<file path="config.mk">
export PLATFORM = asap7
export DESIGN_NAME = mat_vec_result_tx
export DESIGN_NICKNAME = d
export VERILOG_FILES = /design/src/rtl/mat_vec_result_tx.sv
export SDC_FILE = /design/constraint.sdc
export NUM_CORES = 1
export LEC_CHECK = 0
export BUFFER_PORTS_ARGS = -buffer_cell BUFx2_ASAP7_75t_R
export CAP_MARGIN = 15
export CORE_UTILIZATION = 52
export CORNER = BC
export CTS_CLUSTER_DIAMETER = 40
export DETAILED_ROUTE_END_ITERATION = 10
export PLACE_DENSITY = 0.79
export SLEW_MARGIN = 20
export SYNTH_ARGS = -nofsm -noshare
export SYNTH_HDL_FRONTEND = slang
export SYNTH_SLANG_ARGS = --single-unit
</file>
<file path="constraint.sdc">
# times in ps, capacitances in fF
create_clock -name clk -period 220 [get_ports clk]
set_input_delay 22 -clock clk [delete_from_list [all_inputs] [get_ports clk]]
set_output_delay 22 -clock clk [all_outputs]
set_load 1 [all_outputs]
</file>
<file path="src/rtl/mat_vec_result_tx.sv">
// mat_vec_result_tx
// Drains the matrix-vector MAC array results and streams them over a byte link.
// When `done` rises, all lane results are captured into shadow registers and sent
// little-endian, lane 0 first, over a valid/ready byte interface. After the final
// byte the block pulses `mac_clr` to clear the multiplier accumulators.
//
// Ports:
//   clk, rst_n          : clock, asynchronous active-low reset
//   done                : multiplier results-valid level (rising edge triggers a frame)
//   res_in[LANES-1:0]   : multiplier result bus, RES_WIDTH bits per lane
//   tx_data/valid/last  : byte stream towards the host (registered)
//   tx_ready            : sink accepts the offered byte
//   mac_clr             : one-cycle accumulator clear pulse (registered)
//   busy                : high while not idle (registered)
//   overrun             : sticky, set when a trigger arrives mid-frame (registered)
module mat_vec_result_tx #(
  parameter int unsigned DATA_WIDTH = 8,
  parameter int unsigned LANES      = 8,
  parameter int unsigned RES_WIDTH  = 3 * DATA_WIDTH
) (
  input  logic                             clk,
  input  logic                             rst_n,
  input  logic                             done,
  input  logic [LANES-1:0][RES_WIDTH-1:0]  res_in,
  output logic [7:0]                       tx_data,
  output logic                             tx_valid,
  input  logic                             tx_ready,
  output logic                             tx_last,
  output logic                             mac_clr,
  output logic                             busy,
  output logic                             overrun
);

  localparam int unsigned BYTES  = RES_WIDTH / 8;
  localparam int unsigned LIDX_W = (LANES > 1) ? $clog2(LANES) : 1;
  localparam int unsigned BIDX_W = (BYTES > 1) ? $clog2(BYTES) : 1;

  typedef enum logic [1:0] {
    S_IDLE  = 2'd0,
    S_SEND  = 2'd1,
    S_CLEAR = 2'd2
  } state_t;

  state_t                          state_q, state_d;
  logic                            done_q;
  logic [LANES-1:0][RES_WIDTH-1:0] shadow_q, shadow_d;
  logic [LIDX_W-1:0]               lane_q, lane_d;
  logic [BIDX_W-1:0]               byte_q, byte_d;
  logic [7:0]                      tx_data_q, tx_data_d;
  logic                            tx_valid_q, tx_valid_d;
  logic                            tx_last_q, tx_last_d;
  logic                            mac_clr_q, mac_clr_d;
  logic                            busy_q, busy_d;
  logic                            overrun_q, overrun_d;

  logic                            trigger;
  logic [LIDX_W-1:0]               lane_nx;
  logic [BIDX_W-1:0]               byte_nx;
  logic [RES_WIDTH-1:0]            lane_word;

  assign trigger = done & ~done_q;

  // Index of the byte following the one currently offered
  always_comb begin
    lane_nx = lane_q;
    byte_nx = byte_q + BIDX_W'(1);
    if (byte_q == BIDX_W'(BYTES - 1)) begin
      byte_nx = '0;
      lane_nx = lane_q + LIDX_W'(1);
    end
    lane_word = shadow_q[lane_nx];
  end

  // Next-state and registered-output logic
  always_comb begin
    state_d    = state_q;
    shadow_d   = shadow_q;
    lane_d     = lane_q;
    byte_d     = byte_q;
    tx_data_d  = tx_data_q;
    tx_valid_d = tx_valid_q;
    tx_last_d  = tx_last_q;
    mac_clr_d  = 1'b0;
    // A trigger while a frame is still in flight drops that new frame
    overrun_d  = overrun_q | (trigger & (state_q != S_IDLE));

    unique case (state_q)
      S_IDLE: begin
        if (trigger) begin
          shadow_d   = res_in;
          lane_d     = '0;
          byte_d     = '0;
          tx_data_d  = res_in[0][7:0];
          tx_valid_d = 1'b1;
          tx_last_d  = (LANES == 1) && (BYTES == 1);
          state_d    = S_SEND;
        end
      end
      S_SEND: begin
        if (tx_ready) begin
          if (tx_last_q) begin
            lane_d     = '0;
            byte_d     = '0;
            tx_data_d  = '0;
            tx_valid_d = 1'b0;
            tx_last_d  = 1'b0;
            mac_clr_d  = 1'b1;
            state_d    = S_CLEAR;
          end else begin
            lane_d    = lane_nx;
            byte_d    = byte_nx;
            tx_data_d = lane_word[{byte_nx, 3'b000} +: 8];
            tx_last_d = (lane_nx == LIDX_W'(LANES - 1)) &&
                        (byte_nx == BIDX_W'(BYTES - 1));
          end
        end
      end
      S_CLEAR: begin
        state_d = S_IDLE;
      end
      default: begin
        state_d = S_IDLE;
      end
    endcase

    busy_d = (state_d != S_IDLE);
  end

  // State and output registers
  always_ff @(posedge clk or negedge rst_n) begin
    if (!rst_n) begin
      state_q    <= S_IDLE;
      done_q     <= 1'b0;
      shadow_q   <= '0;
      lane_q     <= '0;
      byte_q     <= '0;
      tx_data_q  <= '0;
      tx_valid_q <= 1'b0;
      tx_last_q  <= 1'b0;
      mac_clr_q  <= 1'b0;
      busy_q     <= 1'b0;
      overrun_q  <= 1'b0;
    end else begin
      state_q    <= state_d;
      done_q     <= done;
      shadow_q   <= shadow_d;
      lane_q     <= lane_d;
      byte_q     <= byte_d;
      tx_data_q  <= tx_data_d;
      tx_valid_q <= tx_valid_d;
      tx_last_q  <= tx_last_d;
      mac_clr_q  <= mac_clr_d;
      busy_q     <= busy_d;
      overrun_q  <= overrun_d;
    end
  end

  assign tx_data  = tx_data_q;
  assign tx_valid = tx_valid_q;
  assign tx_last  = tx_last_q;
  assign mac_clr  = mac_clr_q;
  assign busy     = busy_q;
  assign overrun  = overrun_q;

endmodule

</file>
Word-level counts from Yosys, hierarchy flattened:

Cells that the tools add are included.
W data, S select, Z words.

* bits in registers: 213

* add/subtract/negate cells: 2
* $lt $le $gt $ge: 1
* equal/unequal tests: 7
* shifts and indexed selects: 1
* muxes and demuxes: 31
* bitwise gates (word level): 4
* reductions and logical operators: 8

Operator list (number)
* $bmux W24 S3: 1
* $mux W24: 1
* $mux W8: 3
* $shiftx A24 B6 Y8: 1
* $pmux W8 S2: 1
* $mux W2: 7
* $mux W3: 4
* $mux W1: 9
* $pmux W2 S2: 2
* $ne A2 B2 Y1 const B: 3
* $pmux W3 S2: 1
* $reduce_bool A2 Y1: 3
* $eq A2 B2 Y1 const B: 2
* $lt A3 B4 Y1 const B: 1
* $pmux W1 S2: 2
* $reduce_and A4 Y1: 1
* $add A3 B1 Y3 const B: 1
* $eq A3 B3 Y1 const B: 1
* $reduce_and A3 Y1: 1
* $add A2 B1 Y2 const B: 1
* $and A1 B1 Y1: 2
* $eq A2 B1 Y1 const B: 1
* $logic_not A2 Y1: 1
* $reduce_and A2 Y1: 1
* 3 further kinds: 3

Depth between registers and ports, before layout:

Gate-level depths: netlist of the first run.

* word-level depth: 8
* gate-level depth with buffers: 10

Least setup slack after synthesis of the first run:

OpenSTA, ideal clock, no wires.

* path type: register -> register
* start point: register byte_q[1]
* end point: register tx_data_q[6], in the netlist tx_data[6]
* setup time: 14.9 ps
* data arrival time: 229.7 ps
* required time: 205.1 ps
* setup slack: -24.6 ps
* cell stages (with the launch flop): 9
* path buffers: 1
* period minus slack after synthesis: 244.6 ps
* path through: DFFASRHQNx1 -> INVx1 -> NAND2x1 -> AOI21x1 -> BUFx3 -> OA222x2 -> OA21x2 -> OAI22x1 -> OA222x2

* longest elaborated chain between the ends: 8
* elaborated cells on any way between the ends: 10
* those cells by class: 1 x add/sub; 1 x eq/ne; 1 x shift; 7 x mux

RTL lines
* start, declared: RTL line 48 `logic [BIDX_W-1:0] byte_q, byte_d;`
* start signal, assigned: RTL line 148 `byte_q <= byte_d;`
* $eq A2 B2 Y1: RTL line 67 `if (byte_q == BIDX_W'(BYTES - 1)) begin`
* $mux W3: RTL line 67
* $bmux W24 S3: RTL line 71 `lane_word = shadow_q[lane_nx];`
* $mux W24 (implied by the code): RTL line 71
* $shiftx A24 B6 Y8 *: RTL line 112 `tx_data_d = lane_word[{byte_nx, 3'b000} +: 8];`
* $mux W8 *: RTL line 101 `if (tx_last_q) begin`
* $mux W8 *: RTL line 100 `if (tx_ready) begin`
* $pmux W8 S2 *: RTL line 87 `unique case (state_q)`
* end signal, assigned: RTL line 149 `tx_data_q <= tx_data_d;`
* end, declared: RTL line 49 `logic [7:0] tx_data_q, tx_data_d;`

Every way passes the cells marked *; elsewhere a longest branch is shown, timed or not. The select of a mux whose other input is x is not followed.
A chain may end at the register's enable or synchronous reset.

Worst setup path in the final report of the first run:

* start point: register lane_q[1]
* end point: register tx_data_q[4], in the netlist tx_data[4]

* longest elaborated chain between the ends: 8

RTL lines
* start, declared: RTL line 47 `logic [LIDX_W-1:0] lane_q, lane_d;`
* start signal, assigned: RTL line 147 `lane_q <= lane_d;`
* $add A3 B1 Y3: RTL line 69 `lane_nx = lane_q + LIDX_W'(1);`
* $mux W3 *: RTL line 67
* $bmux W24 S3 *: RTL line 71
* $mux W24 (implied by the code) *: RTL line 71
* $shiftx A24 B6 Y8 *: RTL line 112
* $mux W8 *: RTL line 101
* $mux W8 *: RTL line 100
* $pmux W8 S2 *: RTL line 87

Marked as above.

==> metrics.md, run 1 <==
| Metric | Value |
|---|---|
| Die Wd | `19.74 um` |
| Critical path class | `reg -> reg` |
| Core Region | `309.9 sq um` |
| Area leader, netlist | `DFFASRHQNx1` |
| GRT Util Overall | `14.41%` |
| DP Wirelength | `3.114 mm` |
| Final worst setup slack | `-19.16 ps` |
| Yosys top cell area share | `49.14%` |
| Post-synth top flop | `DFFASRHQNx1` |
| Clock Tree Buf Depth | `3` |
| Drt total wl | `5.976 mm` |
| First-pass iteration count of the detailed router | `4` |
| CP Capture Type | `flop` |
| Leakage | `0.1380 uW` |
| Hold Path Depth | `5` |
| Worst-skew pair later-pin latency | `74 ps` |
| Fin area | `256.7 sq um` |
| Area Overhead vs Synth | `56.94%` |
| Clk_skew | `5.158 ps` |
| Top Ports | `209` |
| Vias per cell | `7.123` |
| Site row count | `65` |
| Die ar. | `389.5 sq um` |
| Max VDD drop | `0.01062 V` |
| Ys Warns | `1` |
| FILL cells | `1,078` |
| Violated checks | `negative setup slack` |
| Port bufs | `208` |
| DR WL/cell | `2.435 um` |
| Mean Syn Cell Area | `0.1460 sq um` |
| Placement Cell Area | `195.2 sq um` |
| CTS tree | `done` |
| Fin Setup TNS | `-173.1 ps` |
| Tmin final | `239.2 ps` |
| Tightest Pin Transition | `168.4 ps` |
| Pre-CTS setup slack | `-12.09 ps` |
| Crit path launch type | `flop` |
| Global route overflow | `0` |
| M4 WL | `847 um` |
| NumNets Final | `2,505` |
| Clock slew at reported path FFs | `13 ps` |
| Unrepaired setup endpoints after global routing | `yes` |
| Routability cong. | `0.5988` |
| Die Height | `19.74 um` |
| Post-layout util | `82.83%` |
| Gate Count Post-Synth | `1,120` |
| Cell Area, Synth | `163.6 sq um` |
| Cts bufs inserted | `25` |
| Hold Crit Class | `in -> reg` |
| Worst r2r path cells | `9` |
| Max-cap violation count | `0` |
| Fmax | `4.181 GHz` |
| Number of global-route vias before repair | `13,810` |
| CTS H-tree lvls | `1` |
| Share of cells above drive strength 1 | `55.51%` |
| CTS sink count | `212` |
| Crit path DAT | `296 ps` |
| Library cells used by synthesis | `31` |
| Drt drc | `0` |
| FF+latch count, synth | `212` |
| Slew headroom | `47.38%` |
| Final setup violation count | `18` |
| Count of pins over their slew limit | `0` |
| Initial DRC count | `654` |
| Worst path required time | `277 ps` |
| Most area-consuming cells after synthesis | `DFFASRHQNx1 (49%), AO21x1 (11%), NOR2x1 (7.4%)` |
| DRT M2 WL | `1.512 mm` |
| Most common library cells after synthesis | `AO21x1 (212), DFFASRHQNx1 (212), NOR2x1 (139), BUFx2 (82), INVx1 (75)` |
| Sequential Area | `80.37 sq um` |
| Sequential area share after synthesis | `49.14%` |
| Worst-path fanout max | `18` |
| Fraction of registers with async set/reset | `100.0%` |
| Initial Util | `52.78%` |
| Diode count | `0` |
| Via count | `17,480` |
| PnR Total Power | `9047 uW` |
| Hold Violations, Final | `0` |
| Routed Antenna Nets | `0` |
| Pwr Density | `35,250 nW/um^2` |
| Fin crit share | `108.7%` |
| M3 wire len | `3.238 mm` |
| Largest net degree at the start of global routing | `56` |
| Multi-input gate area | `73.63 sq um` |
| Outcome | `complete, but fails checks` |
| First-pass GRT wire length | `7.146 mm` |
| Root Buffer | `BUFx4` |
## worst max-delay path: stages (launching register included)
cell,delay (ps)
DFFASRHQNx1,44
BUFx3,19
BUFx3,14
AND4x2,28
AOI21x1,10
BUFx6f,17
OA222x2,29
AOI21x1,10
OR5x1,17
OA222x2,25
## what timing repair did
| action | CTS | global route |
|---|---|---|
| setup endpoints to repair | 8 | 9 |
| hold buffers | 347 | 375 |
| gates resized for setup | 20 | 2 |
| setup buffers | 11 | 2 |
| gates cloned | 3 | 0 |
| endpoints found under the hold margin | 247 | 247 |
| pin swaps | 16 | 6 |
## final timing paths
check / start / to / slack, ps
setup / recovery: lane_q[1] / tx_data[4] / -19
hold / removal: res_in[5] / shadow_q[5] / 0.3
setup reg to reg: lane_q[1] / tx_data[4] / -19
hold reg to reg: overrun / overrun / 39
max in group asynchronous: rst_n / shadow_q[149] / 148
min in group asynchronous: rst_n / shadow_q[12] / 3
## power breakdown
part           switching (uW)  internal (uW)
registers                 651           2430
clock network             566            724
logic                    2070           2600
## per-layer routing
| metal | global-route usage, % | vias up | part of all wire, % |
|---|---|---|---|
| M6 | 0 | 2 | 0 |
| M7 | 0 | - | 0.017 |
| M1 | - | 6031 | - |
| M5 | 3.747 | 4 | 6.3 |
| M2 | 30.76 | 9084 | 25 |
| M3 | 31.83 | 2035 | 54 |
| M4 | 3.709 | 325 | 14 |
## cell usage in the layout (no fill, tap or decap), types with 6 or more instances in the layout
cell and count:
AND2x2 62, AND3x1 16, AO21x1 212, AOI21x1 18, BUFx2 934, BUFx3 74, BUFx6f 26, BUFx8 29
DFFASRHQNx1 212, INVx1 73, NAND2x1 57, NOR2x1 138, OA211x2 52, OA21x2 28, OA222x2 22, OA22x2 9
OAI21x1 13, OAI22x1 30, OR2x2 21, OR3x1 36, OR5x1 6, TIEHIx1 212
## area by class of cell
| cell class | count | share of cell area (%) |
|---|---|---|
| Clock buffer | 39 | 2.420 |
| Tie cell | 212 | 3.613 |
| Tap cell | 130 | 1.477 |
| Inverter | 77 | 1.335 |
| Multi-Input combinational cell | 744 | 28.69 |
| Sequential cell | 212 | 31.31 |
| Clock inverter | 3 | 0.1818 |
| Timing Repair Buffer | 1037 | 30.98 |
## logic make-up (layout without fill, tap and decap cells)
| group | count (synthesis) | after routing | share of synthesized area, % |
|---|---|---|---|
| buffers and inverters | 163 | 1156 | 5.981 |
| other | 1 | 212 | 0.02674 |
| flip-flops | 212 | 212 | 49.14 |
| AND/OR/NAND/NOR | 349 | 349 | 18.91 |
| AO/OA/AOI/OAI | 394 | 394 | 25.85 |
| XOR/XNOR | 1 | 1 | 0.09806 |
## sequential cells by signal (all words and copies together) (netlist names), 2 cells and up
signal and cells:
byte_q 2, lane_q 3, shadow_q 192, tx_data 8
## per-stage QoR
step           cells  hold WS (ps)
2_1_floorplan   1331         5.097
3_3_place_gp    1675         27.19
3_5_place_dp    1675         27.38
4_1_cts         2077        -37.91
5_1_grt         2454        -2.397
6_report        2454        0.3303
Note: power is estimated with default switching activity, not from simulation.
==> inputs of run 2 (changes only) <==
--- a/config.mk
+++ b/config.mk
@@ -5,13 +5,14 @@
 export SDC_FILE = /design/constraint.sdc
 export NUM_CORES = 1
 export LEC_CHECK = 0
+export ABC_AREA = 1
 export BUFFER_PORTS_ARGS = -buffer_cell BUFx2_ASAP7_75t_R
 export CAP_MARGIN = 15
 export CORE_UTILIZATION = 52
 export CORNER = BC
 export CTS_CLUSTER_DIAMETER = 40
 export DETAILED_ROUTE_END_ITERATION = 10
-export PLACE_DENSITY = 0.79
+export PLACE_DENSITY = 0.78
 export SLEW_MARGIN = 20
 export SYNTH_ARGS = -nofsm -noshare
 export SYNTH_HDL_FRONTEND = slang
==> run 2 against run 1 <==
Effect of this change: the run still ends with negative setup slack unresolved; combinational power increased by 16%; critical path depth increased by 2; cell count is 3.3% higher; core utilization shrank 0.45 points; first-iteration DRC count fell by 29%; synthesized area rose by 3.9%; critical endpoint unchanged.
==> metrics.md, run 2 <==
| Metric | Value |
|---|---|
| Outcome | `complete, but fails checks` |
| Violated checks | `negative setup slack` |
| Max-cap violation count | `0 (unchanged)` |
| Area leader, netlist | `DFFASRHQNx1` |
| Slew headroom | `68.54% (+21 points)` |
| Global route overflow | `0 (unchanged)` |
| Most area-consuming cells after synthesis | `DFFASRHQNx1 (47%), NOR2x1 (16%), AO21x1 (10%)` |
| Worst path required time | `278 ps (about the same)` |
| Die Wd | `20.08 um (+1.7%)` |
| Fmax | `4.100 GHz (-1.9%)` |
| Final worst setup slack | `-23.88 ps (-4.718 ps)` |
| Port bufs | `208 (unchanged)` |
| Library cells used by synthesis | `28 (-9.7%)` |
| Count of pins over their slew limit | `0 (unchanged)` |
| Hold Crit Class | `in -> reg` |
| Die ar. | `403.2 sq um (+3.5%)` |
| Die Height | `20.08 um (+1.7%)` |
| Crit path launch type | `flop` |
| Ys Warns | `1 (unchanged)` |
| Root Buffer | `BUFx4` |
| Worst path buffer plus inverter count | `2 (-1)` |
| Fraction of registers with async set/reset | `100.0% (unchanged)` |
| CP max stage delay | `56 ps (+12 ps)` |
| Clk_skew | `6.815 ps (+1.657 ps)` |
| CTS tree | `done` |
| Most common library cells after synthesis | `NOR2x1 (309), DFFASRHQNx1 (212), AO21x1 (204), OAI21x1 (108), AOI21x1 (73)` |
| Share of cells above drive strength 1 | `47.96% (-7.5 points)` |
| CTS H-tree lvls | `1 (unchanged)` |
| Worst-path fanout max | `12 (-6)` |
| Site row count | `66 (+1.5%)` |
| Post-synth top flop | `DFFASRHQNx1` |
| GRT Util Overall | `14.25% (-0.15 points)` |
| Commonest non-fill, non-tap cell in the layout | `BUFx2` |
| Crit path max-delay cell type | `DFFASRHQNx1` |
| Fin crit share | `110.9% (+2.1 points)` |
| Fin area | `264.8 sq um (+3.1%)` |
| Final setup violation count | `12 (-6)` |
| Diode count | `0 (unchanged)` |
| Sw Pwr | `4079 uW (+24%)` |
| DR WL/cell | `2.403 um (-1.3%)` |
| Max reg flops | `192 (unchanged)` |
| Fin Setup TNS | `-148.7 ps (+24.47 ps)` |
| CTS sink count | `212 (unchanged)` |
| Leakage | `0.1340 uW (-2.9%)` |
| Number of global-route vias before repair | `13,780 (-0.22%)` |
| P_int | `5831 uW (+1.2%)` |
| Clock Tree Buf Depth | `3 (unchanged)` |
| Most frequent cells in the layout | `BUFx2 (986), NOR2x1 (307), DFFASRHQNx1 (212), TIEHIx1 (212), AO21x1 (204)` |
| Area Overhead vs Synth | `55.76%` |
| Initial Util | `52.89% (+0.11 points)` |
| Critical path class | `reg -> reg` |
| CP Capture Type | `flop` |
| Routability cong. | `0.6343 (+5.9%)` |
| Drt drc | `0 (unchanged)` |
| Hold Violations, Final | `0 (unchanged)` |
| DP Wirelength | `3.183 mm (+2.2%)` |
| Initial DRC count | `466 (-29%)` |
| Tmin final | `243.9 ps (+4.718 ps)` |
| CP delay by family, top | `simple AND/OR/NAND/NOR gates` |
| Sequential share of power | `31.6% (-2.5 points)` |
| Combinational power share | `54.8% (+3.1 points)` |
| Crit path DAT | `302 ps (+6 ps)` |
| Most common cell in the synthesized netlist | `NOR2x1` |
| Gate Count Post-Synth | `1,166 (+4.1%)` |
| Mean Syn Cell Area | `0.1458 sq um (-0.18%)` |
| Max VDD drop | `0.01243 V (+17%)` |
| CP Cell Sequence | `INVx2 -> NAND3x2 -> BUFx3 -> NAND3x1 -> NAND2x1 -> AOI21x1 -> AOI21x1 -> NAND2x1 -> NAND2x1 -> OAI21x1 -> AOI21x1` |
| Pwr Density | `37,430 nW/um^2 (+6.2%)` |
| Core Region | `321.4 sq um (+3.7%)` |
| Vias per cell | `6.821 (-4.2%)` |
| NumNets Final | `2,584 (+3.2%)` |
| Placement Cell Area | `200.8 sq um (+2.8%)` |
| Cell Area, Synth | `170.0 sq um (+3.9%)` |
| First-pass iteration count of the detailed router | `4 (unchanged)` |
| Via count | `17,300 (-1.0%)` |
| Routed Antenna Nets | `0 (unchanged)` |
| First-pass GRT wire length | `7.328 mm (+2.5%)` |
| Sw Share | `41.16% (+4.8 points)` |
| Clock slew at reported path FFs | `12 ps (-2 ps)` |
| Drt total wl | `6.095 mm (+2.0%)` |
| Clock power frac | `13.5% (-0.8 points)` |
| Tightest Pin Transition | `100.7 ps (-67.73 ps)` |
| Largest net degree at the start of global routing | `53 (-5.4%)` |
| Sequential area share after synthesis | `47.28% (-1.9 points)` |
| Unrepaired setup endpoints after global routing | `yes` |
| Top Ports | `209 (unchanged)` |
| Cts bufs inserted | `25 (unchanged)` |
| FF+latch count, synth | `212 (unchanged)` |
| Yosys top cell area share | `47.28% (-1.9 points)` |
| Top reg by flops | `shadow_q` |
| Worst-skew pair later-pin latency | `75 ps (about the same)` |
## run 2: cell types whose count changed after synthesis, sizes merged, moves of 22 or more
cell,delta
AND2,-51
AOI21,+55
INV,-29
NOR2,+171
OA211,-52
OA222,-22
OAI21,+95
OAI22,-30
OR3,-37
## run 2: power groups by stage
| stage | Sequential, uW | Combinational [uW] | Clock (uW) |
|---|---|---|---|
| after floorplan | 3010 | 3580 | 0 |
| after global placement | 3110 | 4190 | 0 |
| after detailed placement | 3100 | 4240 | 0 |
| after CTS | 3080 | 4780 | 1310 |
| after global routing | 3150 | 5570 | 1370 |
| final | 3140 | 5440 | 1340 |
## run 2: metrics by stage
step / hold WS [ps] / std cells / power [uW] / util [%] / setup WS (ps)
after global routing: 1.536 / 2536 / 10090 / 82.38 / -24.39
after floorplan: 5.097 / 1377 / 6593 / - / -14.78
final: 4.036 / 2536 / 9910 / 82.38 / -23.88
after global placement: 24.30 / 1716 / 7300 / 62.46 / -15.98
after CTS: -39.77 / 2115 / 9178 / 72.78 / -10.42
after detailed placement: 24.51 / 1716 / 7343 / 62.46 / -18.51
## run 2: area by class of cell
type	instances	area, sq um
timing repair buffer	1071	81.59
multi-input combinational	818	80.61
sequential	212	80.37
fill	1169	56.64
tie	212	9.273
clock buffer	42	6.794
tap	132	3.849
inverter	48	2.202
clock inverter	1	0.07290
## run 2: what timing repair did
item / 4_1_cts / 5_1_grt
hold endpoints to repair: 261 / 204
pin swaps: 4 / 1
gates cloned: 0 / 1
setup buffers: 2 / 1
hold buffers: 354 / 419
gates resized for setup: 7 / 3
endpoints found under the setup margin: 8 / 22
## run 2: worst paths after layout
check,start,cells past startpoint,slack (ps),end
min in group asynchronous,rst_n,5,6,shadow_q[143]
worst max-delay path,lane_q[0],11,-24,tx_data[4]
worst min register to register,tx_valid,1,39,tx_valid
worst min-delay path,res_in[0],5,4,shadow_q[0]
worst max register to register,lane_q[0],11,-24,tx_data[4]
max in group asynchronous,rst_n,5,169,shadow_q[118]
## run 2: kinds of logic after synthesis
family / after synthesis / share of synthesized area (%)
xor+xnor: 2 / 0.1973
compound gates: 406 / 24.58
flops: 212 / 47.28
other cells: 1 / 0.02573
buf+inv: 135 / 5.438
simple gates: 410 / 22.48
## run 2: worst register-to-register path: stages, from the launching register on
cell and delay, ps:
DFFASRHQNx1 56, INVx2 18, NAND3x2 21, BUFx3 30
NAND3x1 21, NAND2x1 16, AOI21x1 13, AOI21x1 11
NAND2x1 10, NAND2x1 14, OAI21x1 10, AOI21x1 11
## run 2: layer usage
layer | wire length, um | track usage [%] | part of all wire (%) | vias to the layer above
M3 | 3289 | 30.32 | 54 | 1859
M7 | 0 | 0 | 0 | -
M4 | 828 | 4.136 | 14 | 307
M5 | 387 | 4.586 | 6.3 | 0
M2 | 1590 | 30.63 | 26 | 9064
M1 | - | - | - | 6069
M6 | 0 | 0 | 0 | 0
==> inputs of run 3 (changes only) <==
--- a/config.mk
+++ b/config.mk
@@ -13,6 +13,7 @@
 export CTS_CLUSTER_DIAMETER = 40
 export DETAILED_ROUTE_END_ITERATION = 10
 export PLACE_DENSITY = 0.78
+export SKIP_CTS_REPAIR_TIMING = 1
 export SLEW_MARGIN = 20
 export SYNTH_ARGS = -nofsm -noshare
 export SYNTH_HDL_FRONTEND = slang
==> run 3 against run 2 <==
Effect of this change: the run ends with negative hold slack, negative setup slack unresolved; clock skew down 0.91 ps; non-clock buffer count decreased by 415; fmax up 2.4%; global-route usage shrank 2.1 points; combinational power shrank 10%; critical path type unchanged; largest cell class is now multi-input combinational cells.
==> metrics.md, run 3 (same netlist as run 2, synthesis figures left out) <==
| Metric | Value |
|---|---|
| Die Height | `20.08 um (unchanged)` |
| Site row count | `66 (unchanged)` |
| Largest net degree at the start of global routing | `53 (unchanged)` |
| Reg-to-reg startpoint | `lane_q[0]` |
| Fmax | `4.200 GHz (+2.4%)` |
| Count of pins over their slew limit | `0 (unchanged)` |
| PnR Total Power | `9300 uW (-6.2%)` |
| Slew headroom | `57.76% (-11 points)` |
| Crit path to | `tx_data[2]` |
| Root Buffer | `BUFx4` |
| Crit path DAT | `295 ps (-7 ps)` |
| Clock Tree Buf Depth | `3 (unchanged)` |
| First-pass iteration count of the detailed router | `4 (unchanged)` |
| Violated checks | `negative hold slack, negative setup slack` |
| Worst path required time | `277 ps (about the same)` |
| Tightest Pin Transition | `135.2 ps (+34.51 ps)` |
| Worst-skew pair later-pin latency | `74 ps (about the same)` |
| Initial Util | `52.89% (unchanged)` |
| Final worst setup slack | `-18.10 ps (+5.778 ps)` |
| Routability cong. | `0.6343 (unchanged)` |
| Fin crit share | `108.2% (-2.6 points)` |
| Initial DRC count | `336 (-28%)` |
| Vias per cell | `6.705 (-1.7%)` |
| Global route overflow | `0 (unchanged)` |
| CP Capture Type | `flop` |
| Hold Violations, Final | `195 (+195)` |
| Sw Share | `40.33% (-0.82 points)` |
| Core Region | `321.4 sq um (unchanged)` |
| Number of global-route vias before repair | `11,670 (-15%)` |
| Diode count | `0 (unchanged)` |
| First-pass GRT wire length | `6.239 mm (-15%)` |
| Via count | `14,220 (-18%)` |
| Commonest non-fill, non-tap cell in the layout | `BUFx2` |
| Cts bufs inserted | `25 (unchanged)` |
| Crit. Startpoint | `lane_q[0]` |
| Most frequent cells in the layout | `BUFx2 (567), NOR2x1 (308), DFFASRHQNx1 (212), TIEHIx1 (212), AO21x1 (204)` |
| CTS H-tree lvls | `1 (unchanged)` |
| Routed Antenna Nets | `0 (unchanged)` |
| Clock slew at reported path FFs | `14 ps (+2 ps)` |
| Worst-path fanout max | `6 (-6)` |
| Leakage | `0.1162 uW (-13%)` |
| Max reg flops | `192 (unchanged)` |
| Placement Cell Area | `200.8 sq um (unchanged)` |
| Sw Pwr | `3751 uW (-8.0%)` |
| Unrepaired setup endpoints after global routing | `yes` |
| Die ar. | `403.2 sq um (unchanged)` |
| Combinational power share | `52.6% (-2.2 points)` |
| Max-cap violation count | `0 (unchanged)` |
| Outcome | `complete, but fails checks` |
| Critical path class | `reg -> reg` |
| Tmin final | `238.1 ps (-5.777 ps)` |
| R2R Setup Slk | `-18 ps (+6 ps)` |
| Hold Crit Class | `in -> reg` |
| Pwr Density | `39,620 nW/um^2 (+5.8%)` |
| GRT Util Overall | `12.10% (-2.1 points)` |
| P_int | `5549 uW (-4.8%)` |
| CTS tree | `done` |
| NumNets Final | `2,169 (-16%)` |
| Top Ports | `209 (unchanged)` |
| Port bufs | `208 (unchanged)` |
| Fin area | `234.8 sq um (-11%)` |
| CTS sink count | `212 (unchanged)` |
| Clk_skew | `5.900 ps (-0.9149 ps)` |
| Share of cells above drive strength 1 | `37.05% (-11 points)` |
| Worst r2r path cells | `10 (-1)` |
| Post-layout util | `73.04% (-9.3 points)` |
| Top reg by flops | `shadow_q` |
| Max VDD drop | `0.01217 V (-2.2%)` |
| Final setup violation count | `8 (-4)` |
| Drt drc | `0 (unchanged)` |
| Sequential share of power | `33.3% (+1.7 points)` |
| Clock power frac | `14.1% (+0.6 points)` |
| Hold Slack | `-38.35 ps (-42.38 ps)` |
| DP Wirelength | `3.183 mm (unchanged)` |
| Drt total wl | `4.650 mm (-24%)` |
| Crit path launch type | `flop` |
| Fin Setup TNS | `-121.0 ps (+27.70 ps)` |
| DR WL/cell | `2.192 um (-8.8%)` |
| Reg2reg end | `tx_data[2]` |
| Die Wd | `20.08 um (unchanged)` |
| Area Overhead vs Synth | `38.12%` |
## run 3: cell count changes in the layout (fill, tap and decap cells not counted), sizes merged
cell,delta
BUF,-415
## run 3: layout make-up
cell class	instances	area, sq um
Inverter	48	2.202
Tap cell	132	3.849
Fill cell	1421	86.63
Multi-Input combinational cell	818	80.55
Clock inverter	1	0.07290
Clock buffer	42	6.794
Tie cell	212	9.273
Sequential cell	212	80.37
Timing Repair Buffer	656	51.66
## run 3: worst min-delay path by stage
stage                      from             to  depth (start not counted)
CTS                        done         done_q                          1
finish              res_in[168]  shadow_q[168]                          2
global route          res_in[9]    shadow_q[9]                          2
detailed placement         done         done_q                          1
global placement           done         done_q                          1
floorplan                 rst_n           busy                          0
## run 3: power by group through the flow
stage | Clock (uW) | Sequential [uW] | Combinational [uW]
after floorplan | 0 | 3010 | 3580
after global routing | 1360 | 3130 | 5060
final | 1320 | 3100 | 4890
after global placement | 0 | 3110 | 4190
after CTS | 1310 | 3090 | 4250
after detailed placement | 0 | 3100 | 4240
## run 3: metal layers
metal / vias up / global-route usage, % / share of wire [%] / wire length (um)
M1: 5239 / - / - / -
M2: 7601 / 28.50 / 32 / 1465
M3: 1188 / 23.57 / 51 / 2361
M4: 192 / 3.742 / 13 / 582
M5: 2 / 3.893 / 5.2 / 240
M6: 0 / 0 / 0.022 / 1
M7: - / 0 / 0 / 0
## run 3: per-stage QoR
stage                     setup slack, ps  std cells
after floorplan                    -14.78       1377
after global placement             -15.98       1716
after detailed placement           -18.51       1716
after CTS                          -22.78       1759
after global routing               -22.27       2121
final                              -18.10       2121
## run 3: worst max-delay path: stages, from the launching register on
cell and delay (ps):
DFFASRHQNx1 56, NOR3x2 24, XOR2x2 35, BUFx6f 18
BUFx12f 16, OAI21x1 11, NAND2x1 12, OAI21x1 12
NOR2x1 14, OAI21x1 9, AOI21x1 9
